$ cat src/rtl/multicycle_controller.sv
// Control unit for the multicycle ARM-subset datapath: 10-state sequencer,
// instruction-field decode, ALU decode and conditional-execution logic.
module multicycle_controller (
    input  logic       clk,
    input  logic       rst,
    input  logic [3:0] cond,
    input  logic [1:0] op,
    input  logic [5:0] funct,
    input  logic [3:0] rd,
    input  logic [3:0] alu_flags,
    output logic       pc_write,
    output logic       adr_src,
    output logic       mem_write,
    output logic       ir_write,
    output logic       reg_write,
    output logic [1:0] result_src,
    output logic       alu_src_a,
    output logic [1:0] alu_src_b,
    output logic [1:0] alu_control,
    output logic [1:0] imm_src,
    output logic [1:0] reg_src
);

    typedef enum logic [3:0] {
        S_FETCH, S_DECODE, S_MEMADR, S_MEMREAD, S_MEMWB,
        S_MEMWRITE, S_EXEC_R, S_EXEC_I, S_ALUWB, S_BRANCH
    } state_t;

    state_t     state, next_state, cur_state;
    logic [3:0] flags;
    logic       next_pc, reg_w, mem_w, branch, alu_op;
    logic [1:0] flag_w;
    logic       cond_ex, pcs, is_cmp, rd_is_pc;
    logic       n_f, z_f, c_f, v_f;

    assign {n_f, z_f, c_f, v_f} = flags;
    assign is_cmp   = (op == 2'b00) && (funct[4:1] == 4'b1010);
    assign rd_is_pc = (rd == 4'hF);

    always_ff @(posedge clk) begin
        if (rst) state <= S_FETCH;
        else     state <= next_state;
    end

    always_comb begin
        imm_src    = (op == 2'b11) ? 2'b00 : op;
        reg_src[0] = (op == 2'b10);
        reg_src[1] = (op == 2'b01);
    end

    always_comb begin
        cond_ex = 1'b0;
        case (cond)
            4'b0000: cond_ex = z_f;
            4'b0001: cond_ex = ~z_f;
            4'b0010: cond_ex = c_f;
            4'b0011: cond_ex = ~c_f;
            4'b0100: cond_ex = n_f;
            4'b0101: cond_ex = ~n_f;
            4'b0110: cond_ex = v_f;
            4'b0111: cond_ex = ~v_f;
            4'b1000: cond_ex = c_f & ~z_f;
            4'b1001: cond_ex = ~c_f | z_f;
            4'b1010: cond_ex = (n_f == v_f);
            4'b1011: cond_ex = (n_f != v_f);
            4'b1100: cond_ex = ~z_f & (n_f == v_f);
            4'b1101: cond_ex = z_f | (n_f != v_f);
            4'b1110: cond_ex = 1'b1;
            default: cond_ex = 1'b0;
        endcase
    end

    // While reset is held the outputs look like FETCH, so decode from FETCH
    // rather than whatever state the register happens to hold.
    always_comb begin
        cur_state  = rst ? S_FETCH : state;
        next_state = S_FETCH;
        next_pc    = 1'b0;
        reg_w      = 1'b0;
        mem_w      = 1'b0;
        branch     = 1'b0;
        alu_op     = 1'b0;
        adr_src    = 1'b0;
        ir_write   = 1'b0;
        result_src = 2'b00;
        alu_src_a  = 1'b0;
        alu_src_b  = 2'b00;
        case (cur_state)
            S_FETCH: begin
                ir_write   = 1'b1;
                alu_src_a  = 1'b1;
                alu_src_b  = 2'b10;
                result_src = 2'b10;
                next_pc    = 1'b1;
                next_state = S_DECODE;
            end
            S_DECODE: begin
                alu_src_a  = 1'b1;
                alu_src_b  = 2'b10;
                result_src = 2'b10;
                case (op)
                    2'b01:   next_state = S_MEMADR;
                    2'b00:   next_state = funct[5] ? S_EXEC_I : S_EXEC_R;
                    2'b10:   next_state = S_BRANCH;
                    default: next_state = S_FETCH;
                endcase
            end
            S_MEMADR: begin
                alu_src_b  = 2'b01;
                next_state = funct[0] ? S_MEMREAD : S_MEMWRITE;
            end
            S_MEMREAD: begin
                adr_src    = 1'b1;
                next_state = S_MEMWB;
            end
            S_MEMWB: begin
                result_src = 2'b01;
                reg_w      = 1'b1;
            end
            S_MEMWRITE: begin
                adr_src = 1'b1;
                mem_w   = 1'b1;
            end
            S_EXEC_R: begin
                alu_op     = 1'b1;
                next_state = S_ALUWB;
            end
            S_EXEC_I: begin
                alu_src_b  = 2'b01;
                alu_op     = 1'b1;
                next_state = S_ALUWB;
            end
            S_ALUWB: reg_w = 1'b1;
            S_BRANCH: begin
                alu_src_b  = 2'b01;
                result_src = 2'b10;
                branch     = 1'b1;
            end
            default: next_state = S_FETCH;
        endcase
        if (rst) begin
            next_state = S_FETCH;
            next_pc    = 1'b0;
            ir_write   = 1'b0;
        end
    end

    // ALU decode; CMP is a SUB that always sets all four flags.
    always_comb begin
        alu_control = 2'b00;
        flag_w      = 2'b00;
        if (alu_op) begin
            case (funct[4:1])
                4'b0100: alu_control = 2'b00;
                4'b0010: alu_control = 2'b01;
                4'b0000: alu_control = 2'b10;
                4'b1100: alu_control = 2'b11;
                4'b1010: alu_control = 2'b01;
                default: alu_control = 2'b00;
            endcase
            flag_w[1] = funct[0] | (funct[4:1] == 4'b1010);
            flag_w[0] = flag_w[1] & ((funct[4:1] == 4'b0100) |
                                     (funct[4:1] == 4'b0010) |
                                     (funct[4:1] == 4'b1010));
        end
    end

    always_ff @(posedge clk) begin
        if (rst) begin
            flags <= 4'b0000;
        end else begin
            if (flag_w[1] && cond_ex) flags[3:2] <= alu_flags[3:2];
            if (flag_w[0] && cond_ex) flags[1:0] <= alu_flags[1:0];
        end
    end

    assign pcs       = (rd_is_pc & reg_w) | branch;
    assign pc_write  = next_pc | (pcs & cond_ex);
    assign reg_write = reg_w & cond_ex & ~rd_is_pc & ~is_cmp;
    assign mem_write = mem_w & cond_ex;

endmodule

$ cat config.mk
export PLATFORM = asap7
export DESIGN_NAME = multicycle_controller
export DESIGN_NICKNAME = d
export VERILOG_FILES = /design/src/rtl/multicycle_controller.sv
export SDC_FILE = /design/constraint.sdc
export NUM_CORES = 1
export LEC_CHECK = 0
export ABC_CLOCK_PERIOD_IN_PS = 530
export CAP_MARGIN = 0
export CORE_MARGIN = 1
export CORE_UTILIZATION = 40
export CORNER = TC
export CTS_BUF_LIST = BUFx4_ASAP7_75t_R
export DETAILED_ROUTE_END_ITERATION = 7
export DONT_BUFFER_PORTS = 1
export GPL_TIMING_DRIVEN = 0
export PLACE_DENSITY = 0.6
export SLEW_MARGIN = 30
export SYNTH_ARGS = -nofsm -noshare
export SYNTH_HDL_FRONTEND = slang
export SYNTH_SLANG_ARGS = --single-unit
$ cat constraint.sdc
# times in ps, capacitances in fF
create_clock -name clk -period 530 [get_ports clk]
set_input_delay 106 -clock clk [delete_from_list [all_inputs] [get_ports clk]]
set_output_delay 106 -clock clk [all_outputs]
set_load 0.5 [all_outputs]
# After elaboration in Yosys (flattened, before gate mapping)
# Index checks and enable logic that the tools add are counted.
# W data, S select, Z words.
# op_classes
n_eq_ne	33
n_mux	20
bitwise	22
reduce_logical	14
# ops
cell	n
$eq A4 B4 Y1 const B	12
$eq A4 B3 Y1 const B	9
$eq A4 B2 Y1 const B	5
$pmux W4 S5	1
$pmux W1 S15	1
$logic_not A4 Y1	3
$pmux W4 S3	1
$reduce_or A2 Y1	5
$and A1 B1 Y1	9
$mux W1	9
$eq A4 B1 Y1 const B	2
$pmux W2 S2	2
$or A1 B1 Y1	7
$mux W2	3
$not A1 Y1	6
$pmux W2 S3	1
$reduce_or A3 Y1	2
$eq A2 B2 Y1 const B	2
$mux W4	1
$logic_and A1 B1 Y1	3
$mux W3	1
$eq A2 B1 Y1 const B	1
$logic_not A2 Y1	1
$eq A1 B1 Y1	1
$ne A1 B1 Y1	1
# totals
regBits	8
inputBits	22
output_inout_bits	16
wordCells	92

# Depth between registers and ports, before layout
# Gate-level depths: netlist of run 1.
# depth
depth_word	8
ltp_mapped	7
depth_no_buf	6

# Worst setup path after synthesis of run 1
# OpenSTA, ideal clock, no wires.
# synth_path
path_kind	input port to output port
from	in cond[3]
to	out mem_write
arrival_time_ps	280.5
required_time_ps	424.0
setup_slack_ps	143.5
path_stages	7
path_buffers	1
path_cell_list	BUFx4f NAND2x1 AO31x2 OA211x2 OAI21x1 OA211x2 AND4x2
# synth_between
elab_chain_cells	3
word_cells_on_any_way	17
cone_classes	eq/ne (14); mux (1); bitwise (1); reduce/logical (1)
# synth_rtl
item	line	source
from (decl)	6	input logic [3:0] cond,
$eq A4 B4 Y1, or another cell as far along	53	case (cond)
$pmux W1 S15 (*)	53	
$and A1 B1 Y1 (*)	180	assign mem_write = mem_w & cond_ex;
to (decl)	13	output logic mem_write,
# Every way passes the cells marked *; elsewhere a longest branch is shown, timed or not.

# Final worst setup path of run 1
# layout_path
from	reg flags[0]
to	out mem_write
# layout_between
elab_chain_cells	4
word_cells_on_any_way	7
cone_classes	eq/ne (2); mux (1); bitwise (4)
# layout_rtl
item	line	source
from (decl)	30	logic [3:0] flags;
from (signal assigned)	173	if (flag_w[0] && cond_ex) flags[1:0] <= alu_flags[1:0];
$ne A1 B1 Y1 or $eq A1 B1 Y1 (tied branches)	n/a	
$or A1 B1 Y1 or $and A1 B1 Y1 (tied branches)	67, 66	
$pmux W1 S15 (*)	53	
$and A1 B1 Y1 (*)	180	
# Marks and branches as above.

==> flow_summary.ini, run 1 <==
[placement]
hpwl_um = 222.6
dp_cells = 157
placed_cell_area_um2 = 13.79
io_buffers = 0
gpl.final_weighted_congestion = 0.5212

[detailed_routing]
drc = 0
drt-initial-drc-count = 18
vias_per_cell = 6.181
totalWireLength_um = 254
post_drt_wl_per_cell_um = 1.588
routed-wl-m3_um = 103
ant_nets = 0
wl_m2_um = 102
wl_m4_um = 37
drtPass1Iterations = 3
vias = 989

[sta]
finalMaxSlewViolations = 0
tightest_slew_ps = 63.30
max-slew-margin-rel_pct = 80.22
period_share_pct = 78.69
rsz0062_at_grt = no
min_period_ps = 417.1
setup_tns_ps = 0
fmax_ghz = 2.398
final-hold-violation-count = 0
fin_skew_ps = 0.9797
finalSetupViolCount = 0

[global_route]
overflow = 0
grtUsageTotal_pct = 5.339
grt_pass1_vias = 967
grt_pass1_wl_um = 399
grt_max_degree = 11

[synth]
ys_types = 27
yosys-top-cells-count = 18 x INVx1, 12 x AND3x1, 9 x NAND2x1
synth_area_per_cell_um2 = 0.1079
ys.flop_type = DFFHQNx1
ys_seq_elements = 8
yosys-top-cells-area = DFFHQNx1 18%, AND3x1 8.3%, OA211x2 7.4%, OA21x2 6.5%, INVx1 6.2%
syn_nets = 139
syn_area_um2 = 12.63
post-synth-top-count-cell = INVx1
syn_inst = 117
async_flop_share_pct = 0
seq_area_frac_synth_pct = 18.48
synth_top_cell_by_area = DFFHQNx1
synth.yosys.warnings = 1
synth_top_area_share_pct = 18.48

[run]
max-cap-violations = 0

[clocking]
clock_latency_ps = 46
clk_pin_slew_ps = 12
cts_setup_buffers = 0
cts-resized-gates = 0
h-tree-depth = 1
cts_num_sinks = 8
cts_tree = done
clock-root-buffer = BUFx4
clk_path_buf_depth = 2
cts_made_buffers = 3
holdBufCountCts = 0

[floorplan]
die_x_um = 7.618
rows = 20
start_util_pct = 42.04
num_io_pins = 38
die_area_um2 = 58.03
core_area_um2 = 30.03
die_height_um = 7.618

[critical_path]
arrival_ps = 311
worstSetupPathType = reg2out
worstSetupEndpointType = output port
critPathRequiredTime_ps = 424
path_max_fanout = 5
critPathLaunchType = flop

[worst_hold_path]
hp-class = in2reg

[finish]
final_nets = 144
area_growth_pct = 11.67
stdcell_area_um2 = 14.10
final_cells = 160
drive_above_1_share_pct = 35.00
antennaDiodeCount = 0

[outcome]
status = complete, no violations

[pwr]
p_per_area_nw_per_um2 = 3496
leakagePower_uw = 0.01189
vdd_drop_max_uv = 1741
## final cells by class
cell class	instances	area [µm²]
fill	184	15.94
multi-input combinational	84	8.923
sequential	8	2.333
tap	40	1.166
inverter	18	0.7873
buffer	7	0.5832
clock buffer	3	0.3062
## registers in the layout, indices dropped and copies added (netlist names)
signal,flops
state,4
flags,4
## stage by stage
step	hold WS, ps	power (µW)	setup slack [ps]	util [%]
after global routing	73.94	50.96	102.3	46.94
final	74.50	49.29	112.9	46.94
after floorplan	74.15	32.78	143.5	-
after detailed placement	78.83	34.04	131.8	45.92
after global placement	78.02	33.89	132.8	45.92
after CTS	74.34	49.64	111.9	46.94
## critical path: stages, from the launching register on
cell,delay [ps]
DFFHQNx1,64
XNOR2x1,33
OR3x1,31
OA211x2,38
OAI21x1,25
OA211x2,36
AND4x2,36
## cell families (layout without fill, tap and decap cells)
| group | Yosys count | count (layout) | synth area share (%) |
|---|---|---|---|
| buf+inv | 25 | 28 | 10.85 |
| flops | 8 | 8 | 18.48 |
| compound gates | 31 | 31 | 28.06 |
| simple gates | 48 | 48 | 36.14 |
| xor+xnor | 5 | 5 | 6.467 |
## layout by cell type (no fill, tap or decap)
cell,n
AND4x2,3
XOR2x2,1
AND2x2,7
AND3x1,12
DFFHQNx1,8
NAND3x1,1
XNOR2x2,3
AO31x2,1
BUFx4,3
OAI21x1,2
AO32x1,1
OR4x1,3
NOR2x1,4
AOI21x1,1
XNOR2x1,1
BUFx4f,1
AO21x1,8
OA31x2,1
OA21x2,8
BUFx3,2
AND4x1,6
NOR3x1,1
OR3x1,2
AOI211x1,1
NAND2x1,9
INVx1,18
OA211x2,8
BUFx2,4
## path summary, 6_finish.rpt
| kind | startpoint | slack [ps] | end | depth (start not counted) |
|---|---|---|---|---|
| max reg2reg | flags[0] | 261 | flags[2] | 6 |
| max | flags[0] | 113 | mem_write | 6 |
| min | funct[0] | 74 | state[2] | 2 |
| min reg2reg | flags[1] | 79 | flags[1] | 2 |
## layer usage
layer	up-vias	part of all wire (%)	GRT usage (%)
M6	0	0	0
M1	414	-	-
M7	-	0	0
M2	488	40	11.58
M4	18	15	3.816
M3	69	41	9.169
M5	0	4.3	1.948
## where the power goes
part           internal, µW  switching [µW]  leakage (µW)  total, µW
registers              18.7           0.228       0.00177       18.9
clock network          10.1            5.68      0.000358       15.8
logic                  7.27            7.31       0.00976       14.6
No activity file was read; power rests on OpenSTA's default activity.
==> run 2, diff against run 1 <==
--- a/config.mk
+++ b/config.mk
@@ -5,7 +5,7 @@
 export SDC_FILE = /design/constraint.sdc
 export NUM_CORES = 1
 export LEC_CHECK = 0
-export ABC_CLOCK_PERIOD_IN_PS = 530
+export ABC_CLOCK_PERIOD_IN_PS = 360
 export CAP_MARGIN = 0
 export CORE_MARGIN = 1
 export CORE_UTILIZATION = 40
@@ -14,7 +14,7 @@
 export DETAILED_ROUTE_END_ITERATION = 7
 export DONT_BUFFER_PORTS = 1
 export GPL_TIMING_DRIVEN = 0
-export PLACE_DENSITY = 0.6
+export PLACE_DENSITY = 0.62
 export SLEW_MARGIN = 30
 export SYNTH_ARGS = -nofsm -noshare
 export SYNTH_HDL_FRONTEND = slang
==> constraint.sdc (replaced) <==
# times in ps, capacitances in fF
create_clock -name clk -period 360 [get_ports clk]
set_input_delay 72 -clock clk [delete_from_list [all_inputs] [get_ports clk]]
set_output_delay 72 -clock clk [all_outputs]
set_load 0.5 [all_outputs]
==> run 2 against run 1 <==
  * Utilization rose by 0.58 points
  * Register-to-register slack worse by 170 ps
  * Cell count rose by 1.3%
  * Power rose by 48%
  * Critical endpoint is now reg_write
  * Sequential cell count unchanged
  * Sequential power increased by 47%
  * Count of clock-buffer cells in the layout stayed put
  * Largest cell class unchanged
  * Sequential share of layout area shrank 0.20 points
  * Final area rose by 1.2%
  * Hold slack got worse by 34 ps
  * Critical path depth unchanged
==> flow_summary.ini, run 2 (same netlist as run 1, synthesis figures left out) <==
[sta]
min_period_ps = 358.8
final-hold-violation-count = 0
finalMaxSlewViolations = 0
rsz0062_at_grt = yes
whs_ps = 40.93
period_share_pct = 99.67
max-slew-margin-rel_pct = 79.22
finalSetupViolCount = 0
fmax_ghz = 2.787
fin_skew_ps = 1.233
tightest_slew_ps = 66.50
setup_tns_ps = 0

[pwr]
sw_frac_of_total_pct = 26.64
pwr-share-comb_pct = 30.1
p_per_area_nw_per_um2 = 5099
clockPowerShare_pct = 31.7
seqPwrFrac_pct = 38.3
leakagePower_uw = 0.01223
vdd_drop_max_uv = 2205
switchingPower_uw = 19.39
intPower_uw = 53.38

[clocking]
clock-root-buffer = BUFx4
cts_tree = done
clk_path_buf_depth = 2
cts_made_buffers = 3
clk_pin_slew_ps = 12
h-tree-depth = 1
clock_latency_ps = 45
cts_num_sinks = 8
holdBufCountCts = 0

[worst_hold_path]
hold_start = funct[0]
hp-class = in2reg

[detailed_routing]
drtPass1Iterations = 4
drt-initial-drc-count = 35
vias_per_cell = 6.593
ant_nets = 0
vias = 1068
routed-wl-m3_um = 116
totalWireLength_um = 268
wl_m2_um = 97
wl_m4_um = 33
post_drt_wl_per_cell_um = 1.654
drc = 0

[floorplan]
die_height_um = 7.618
rows = 20
core_area_um2 = 30.03
start_util_pct = 42.04
num_io_pins = 38
die_area_um2 = 58.03
die_x_um = 7.618

[finish]
final_cells = 162
final_nets = 146
layout_commonest_cell = INVx1
stdcell_area_um2 = 14.27
drive_above_1_share_pct = 36.07
fillCellCount = 169
layout_common_cells = 18 x INVx1, 12 x AND3x1, 9 x NAND2x1
area_growth_pct = 13.05
utilization_pct = 47.52
reg_top3 = flags: 4 flops, state: 4 flops
antennaDiodeCount = 0

[placement]
hpwl_um = 223.2
dp_cells = 157
placed_cell_area_um2 = 13.79
io_buffers = 0
gpl.final_weighted_congestion = 0.4893

[global_route]
grtUsageTotal_pct = 5.730
grt_pass1_vias = 986
overflow = 0
grt_max_degree = 11
grt_pass1_wl_um = 432

[critical_path]
critPathRequiredTime_ps = 288
worstSetupPathType = reg2out
path_max_fanout = 3
reg2reg_from = state[1]
worstSetupEndpointType = output port
arrival_ps = 287
critPathLaunchType = flop
crit_path_start = flags[0]

[outcome]
status = complete, no violations

[run]
max-cap-violations = 0
[run 2: final timing paths]
kind          endpoint  slack (ps)  depth (start not counted)
min           state[2]          41                          2
max reg2reg   flags[0]          90                          7
min reg2reg   flags[1]          79                          2
max          reg_write           1                          6
[run 2: layer usage]
layer,vias to the layer above,GRT usage (%),part of all wire (%)
M7,-,0,0
M6,0,0,0
M5,0,3.391,7.5
M4,21,2.473,12
M3,74,10.41,43
M2,554,12.06,36
M1,419,-,-
[run 2: through the flow]
stage / power (µW) / worst slack (ps)
final: 72.78 / 1.196
after global routing: 75.29 / -5.942
after CTS: 73.22 / -0.1746
after detailed placement: 50.20 / 25.16
after global placement: 49.92 / 26.82
after floorplan: 48.26 / 38.92
[run 2: cell type report]
cell class / count / area [µm²] / share of cell area (%)
Clock buffer: 3 / 0.3062 / 2.145
Timing Repair Buffer: 2 / 0.1750 / 1.226
Inverter: 18 / 0.7873 / 5.516
Multi-Input combinational cell: 84 / 8.923 / 62.51
Buffer: 7 / 0.5832 / 4.086
Tap cell: 40 / 1.166 / 8.172
Sequential cell: 8 / 2.333 / 16.34
[run 2: critical path: stages (launching register included)]
cell	delay [ps]
DFFHQNx1	59
XNOR2x1	30
OR3x1	30
OA211x2	37
OAI21x1	16
OA211x2	32
AND4x2	36
[run 2: power groups by stage]
stage | Clock, µW | Sequential (µW) | Combinational (µW)
after CTS | 23.4 | 27.8 | 22.0
after global routing | 24.3 | 27.9 | 23.2
after detailed placement | 0 | 28.6 | 21.6
final | 23.0 | 27.8 | 21.9
after global placement | 0 | 28.5 | 21.4
after floorplan | 0 | 28.5 | 19.7
[run 2: what timing repair did]
item | 4_1_cts | 5_1_grt
setup buffers | 2 | 0
setup endpoints to repair | 3 | 3
pin swaps | 2 | 2
gates resized for setup | 0 | 0
==> run 3, diff against run 2 <==
--- a/config.mk
+++ b/config.mk
@@ -5,16 +5,16 @@
 export SDC_FILE = /design/constraint.sdc
 export NUM_CORES = 1
 export LEC_CHECK = 0
-export ABC_CLOCK_PERIOD_IN_PS = 360
+export ABC_CLOCK_PERIOD_IN_PS = 350
 export CAP_MARGIN = 0
 export CORE_MARGIN = 1
-export CORE_UTILIZATION = 40
+export CORE_UTILIZATION = 50
 export CORNER = TC
 export CTS_BUF_LIST = BUFx4_ASAP7_75t_R
 export DETAILED_ROUTE_END_ITERATION = 7
 export DONT_BUFFER_PORTS = 1
 export GPL_TIMING_DRIVEN = 0
-export PLACE_DENSITY = 0.62
+export PLACE_DENSITY = 0.71
 export SLEW_MARGIN = 30
 export SYNTH_ARGS = -nofsm -noshare
 export SYNTH_HDL_FRONTEND = slang
==> constraint.sdc (replaced) <==
# times in ps, capacitances in fF
create_clock -name clk -period 350 [get_ports clk]
set_input_delay 70 -clock clk [delete_from_list [all_inputs] [get_ports clk]]
set_output_delay 70 -clock clk [all_outputs]
set_load 0.5 [all_outputs]
==> run 3 against run 2 <==
  * The flow now finishes with violations (setup timing)
  * Power rose by 2.8%
  * Register-to-register slack worse by 9 ps
  * Highest routed layer unchanged
  * Sequential share of layout area increased by 0.13 points
  * Critical endpoint unchanged
==> flow_summary.ini, run 3 (same netlist as run 1, synthesis figures left out) <==
[outcome]
status = finished with violations
violations = setup timing

[critical_path]
critPathLaunchType = flop
critPathRequiredTime_ps = 280
arrival_ps = 285
r2r_slack_ps = 81
path_max_fanout = 3
cp_slowest_cell = DFFHQNx1
reg2reg_from = state[1]
crit_path_start = flags[0]
cp_num_buf_inv = 0
timing.critical_path.mode_cell = OA211x2
worstSetupEndpointType = output port
worstSetupPathType = reg2out
cp_top_family = compound AO/OA/AOI/OAI gates
crit_chain = XNOR2x1 -> OR3x1 -> OA211x2 -> OAI21x1 -> OA211x2 -> AND4x2
slowest_delay_ps = 59

[floorplan]
num_io_pins = 38
die_height_um = 7.025
die_x_um = 7.025
die_area_um2 = 49.35
start_util_pct = 52.29
rows = 18
core_area_um2 = 24.14

[detailed_routing]
drtPass1Iterations = 2
vias_per_cell = 6.544
ant_nets = 0
totalWireLength_um = 255
vias = 1034
post_drt_wl_per_cell_um = 1.614
drt-initial-drc-count = 40
drc = 0

[finish]
layout_common_cells = 18 x INVx1, 12 x AND3x1, 9 x NAND2x1
layout_commonest_cell = INVx1
final_cells = 158
stdcell_area_um2 = 14.16
drive_above_1_share_pct = 36.07
final_nets = 146
reg_top3 = flags: 4 flops, state: 4 flops
area_growth_pct = 12.13
antennaDiodeCount = 0

[worst_hold_path]
hold_start = funct[0]
hp-class = in2reg

[sta]
setup_tns_ps = -13.47
min_period_ps = 354.6
final-hold-violation-count = 0
finalMaxSlewViolations = 0
finalSetupViolCount = 3
max-slew-margin-rel_pct = 78.60
rsz0062_at_grt = yes
fin_skew_ps = 0.9501
worst_slack_ps = -4.579
tightest_slew_ps = 68.49
period_share_pct = 101.3
fmax_ghz = 2.820

[placement]
placed_cell_area_um2 = 13.68
gpl.final_weighted_congestion = 0.5090
dp_cells = 153
place_ws_ps = 19.72
hpwl_um = 220
io_buffers = 0

[pwr]
clockPowerShare_pct = 31.7
p_per_area_nw_per_um2 = 5286
switchingPower_uw = 19.93
pwr-share-comb_pct = 30.0
seqPwrFrac_pct = 38.3
vdd_drop_max_uv = 2132
intPower_uw = 54.90
sw_frac_of_total_pct = 26.63
leakagePower_uw = 0.01223

[clocking]
clk_pin_slew_ps = 12
clock_latency_ps = 45
cts-resized-gates = 0
clock-root-buffer = BUFx4
h-tree-depth = 1
clk_path_buf_depth = 2
cts_num_sinks = 8
holdBufCountCts = 0
cts_tree = done
cts_made_buffers = 3

[global_route]
grt_max_degree = 11
grt_pass1_vias = 1049
overflow = 0
grt_pass1_wl_um = 428
grtUsageTotal_pct = 6.564

[run]
max-cap-violations = 0
==> run 3: cell counts in the layout (fill, tap and decap cells not counted) <==
Identical to the previous run, type by type.
==> run 3: per-layer routing <==
metal	global-route usage (%)	routed length (µm)	vias up
M5	2.670	16	0
M2	14.58	99	526
M4	2.612	27	20
M7	0	0	-
M6	0	0	0
M3	12.40	111	69
M1	-	-	419
==> run 3: metrics by stage <==
step | hold slack (ps) | util (%) | total power [µW]
after global routing | 39.33 | 58.64 | 77.49
final | 39.09 | 58.64 | 74.84
after floorplan | 74.15 | - | 49.64
after global placement | 77.13 | 56.64 | 51.22
after CTS | 38.99 | 58.64 | 75.19
after detailed placement | 78.52 | 56.64 | 51.55
==> run 3: area by class of cell <==
type                            count  area, µm²
Inverter                           18     0.7873
Multi-Input combinational cell     84      8.923
Sequential cell                     8      2.333
Clock buffer                        3     0.3062
Tap cell                           36      1.050
Buffer                              7     0.5832
Timing Repair Buffer                2     0.1750
Fill cell                         145      9.987
==> run 3: final timing paths <==
| check | endpoint | cells after the start |
|---|---|---|
| max | reg_write | 6 |
| min | state[2] | 2 |
| min reg2reg | flags[1] | 2 |
| max reg2reg | flags[0] | 7 |
==> run 3: repair_timing <==
action | CTS | global route
endpoints found under the hold margin | 0 | 0
setup buffers | 2 | 0
setup endpoints to repair | 3 | 3
pin swaps | 3 | 0
==> run 3: power by group through the flow <==
stage | logic, µW | registers [µW] | clock network, µW
final | 22.4 | 28.6 | 23.7
after CTS | 22.6 | 28.6 | 24.0
after detailed placement | 22.2 | 29.4 | 0
after global routing | 23.6 | 28.6 | 25.2
after global placement | 21.9 | 29.4 | 0
after floorplan | 20.3 | 29.3 | 0
==> run 3: worst reg2reg max path: cells and delay by family (launching register included) <==
family,cells,stage delay (ps)
AOI/OAI and AO/OA,3,87
buffers and inverters,2,50
DFF,1,48
and+or+nand+nor,2,74
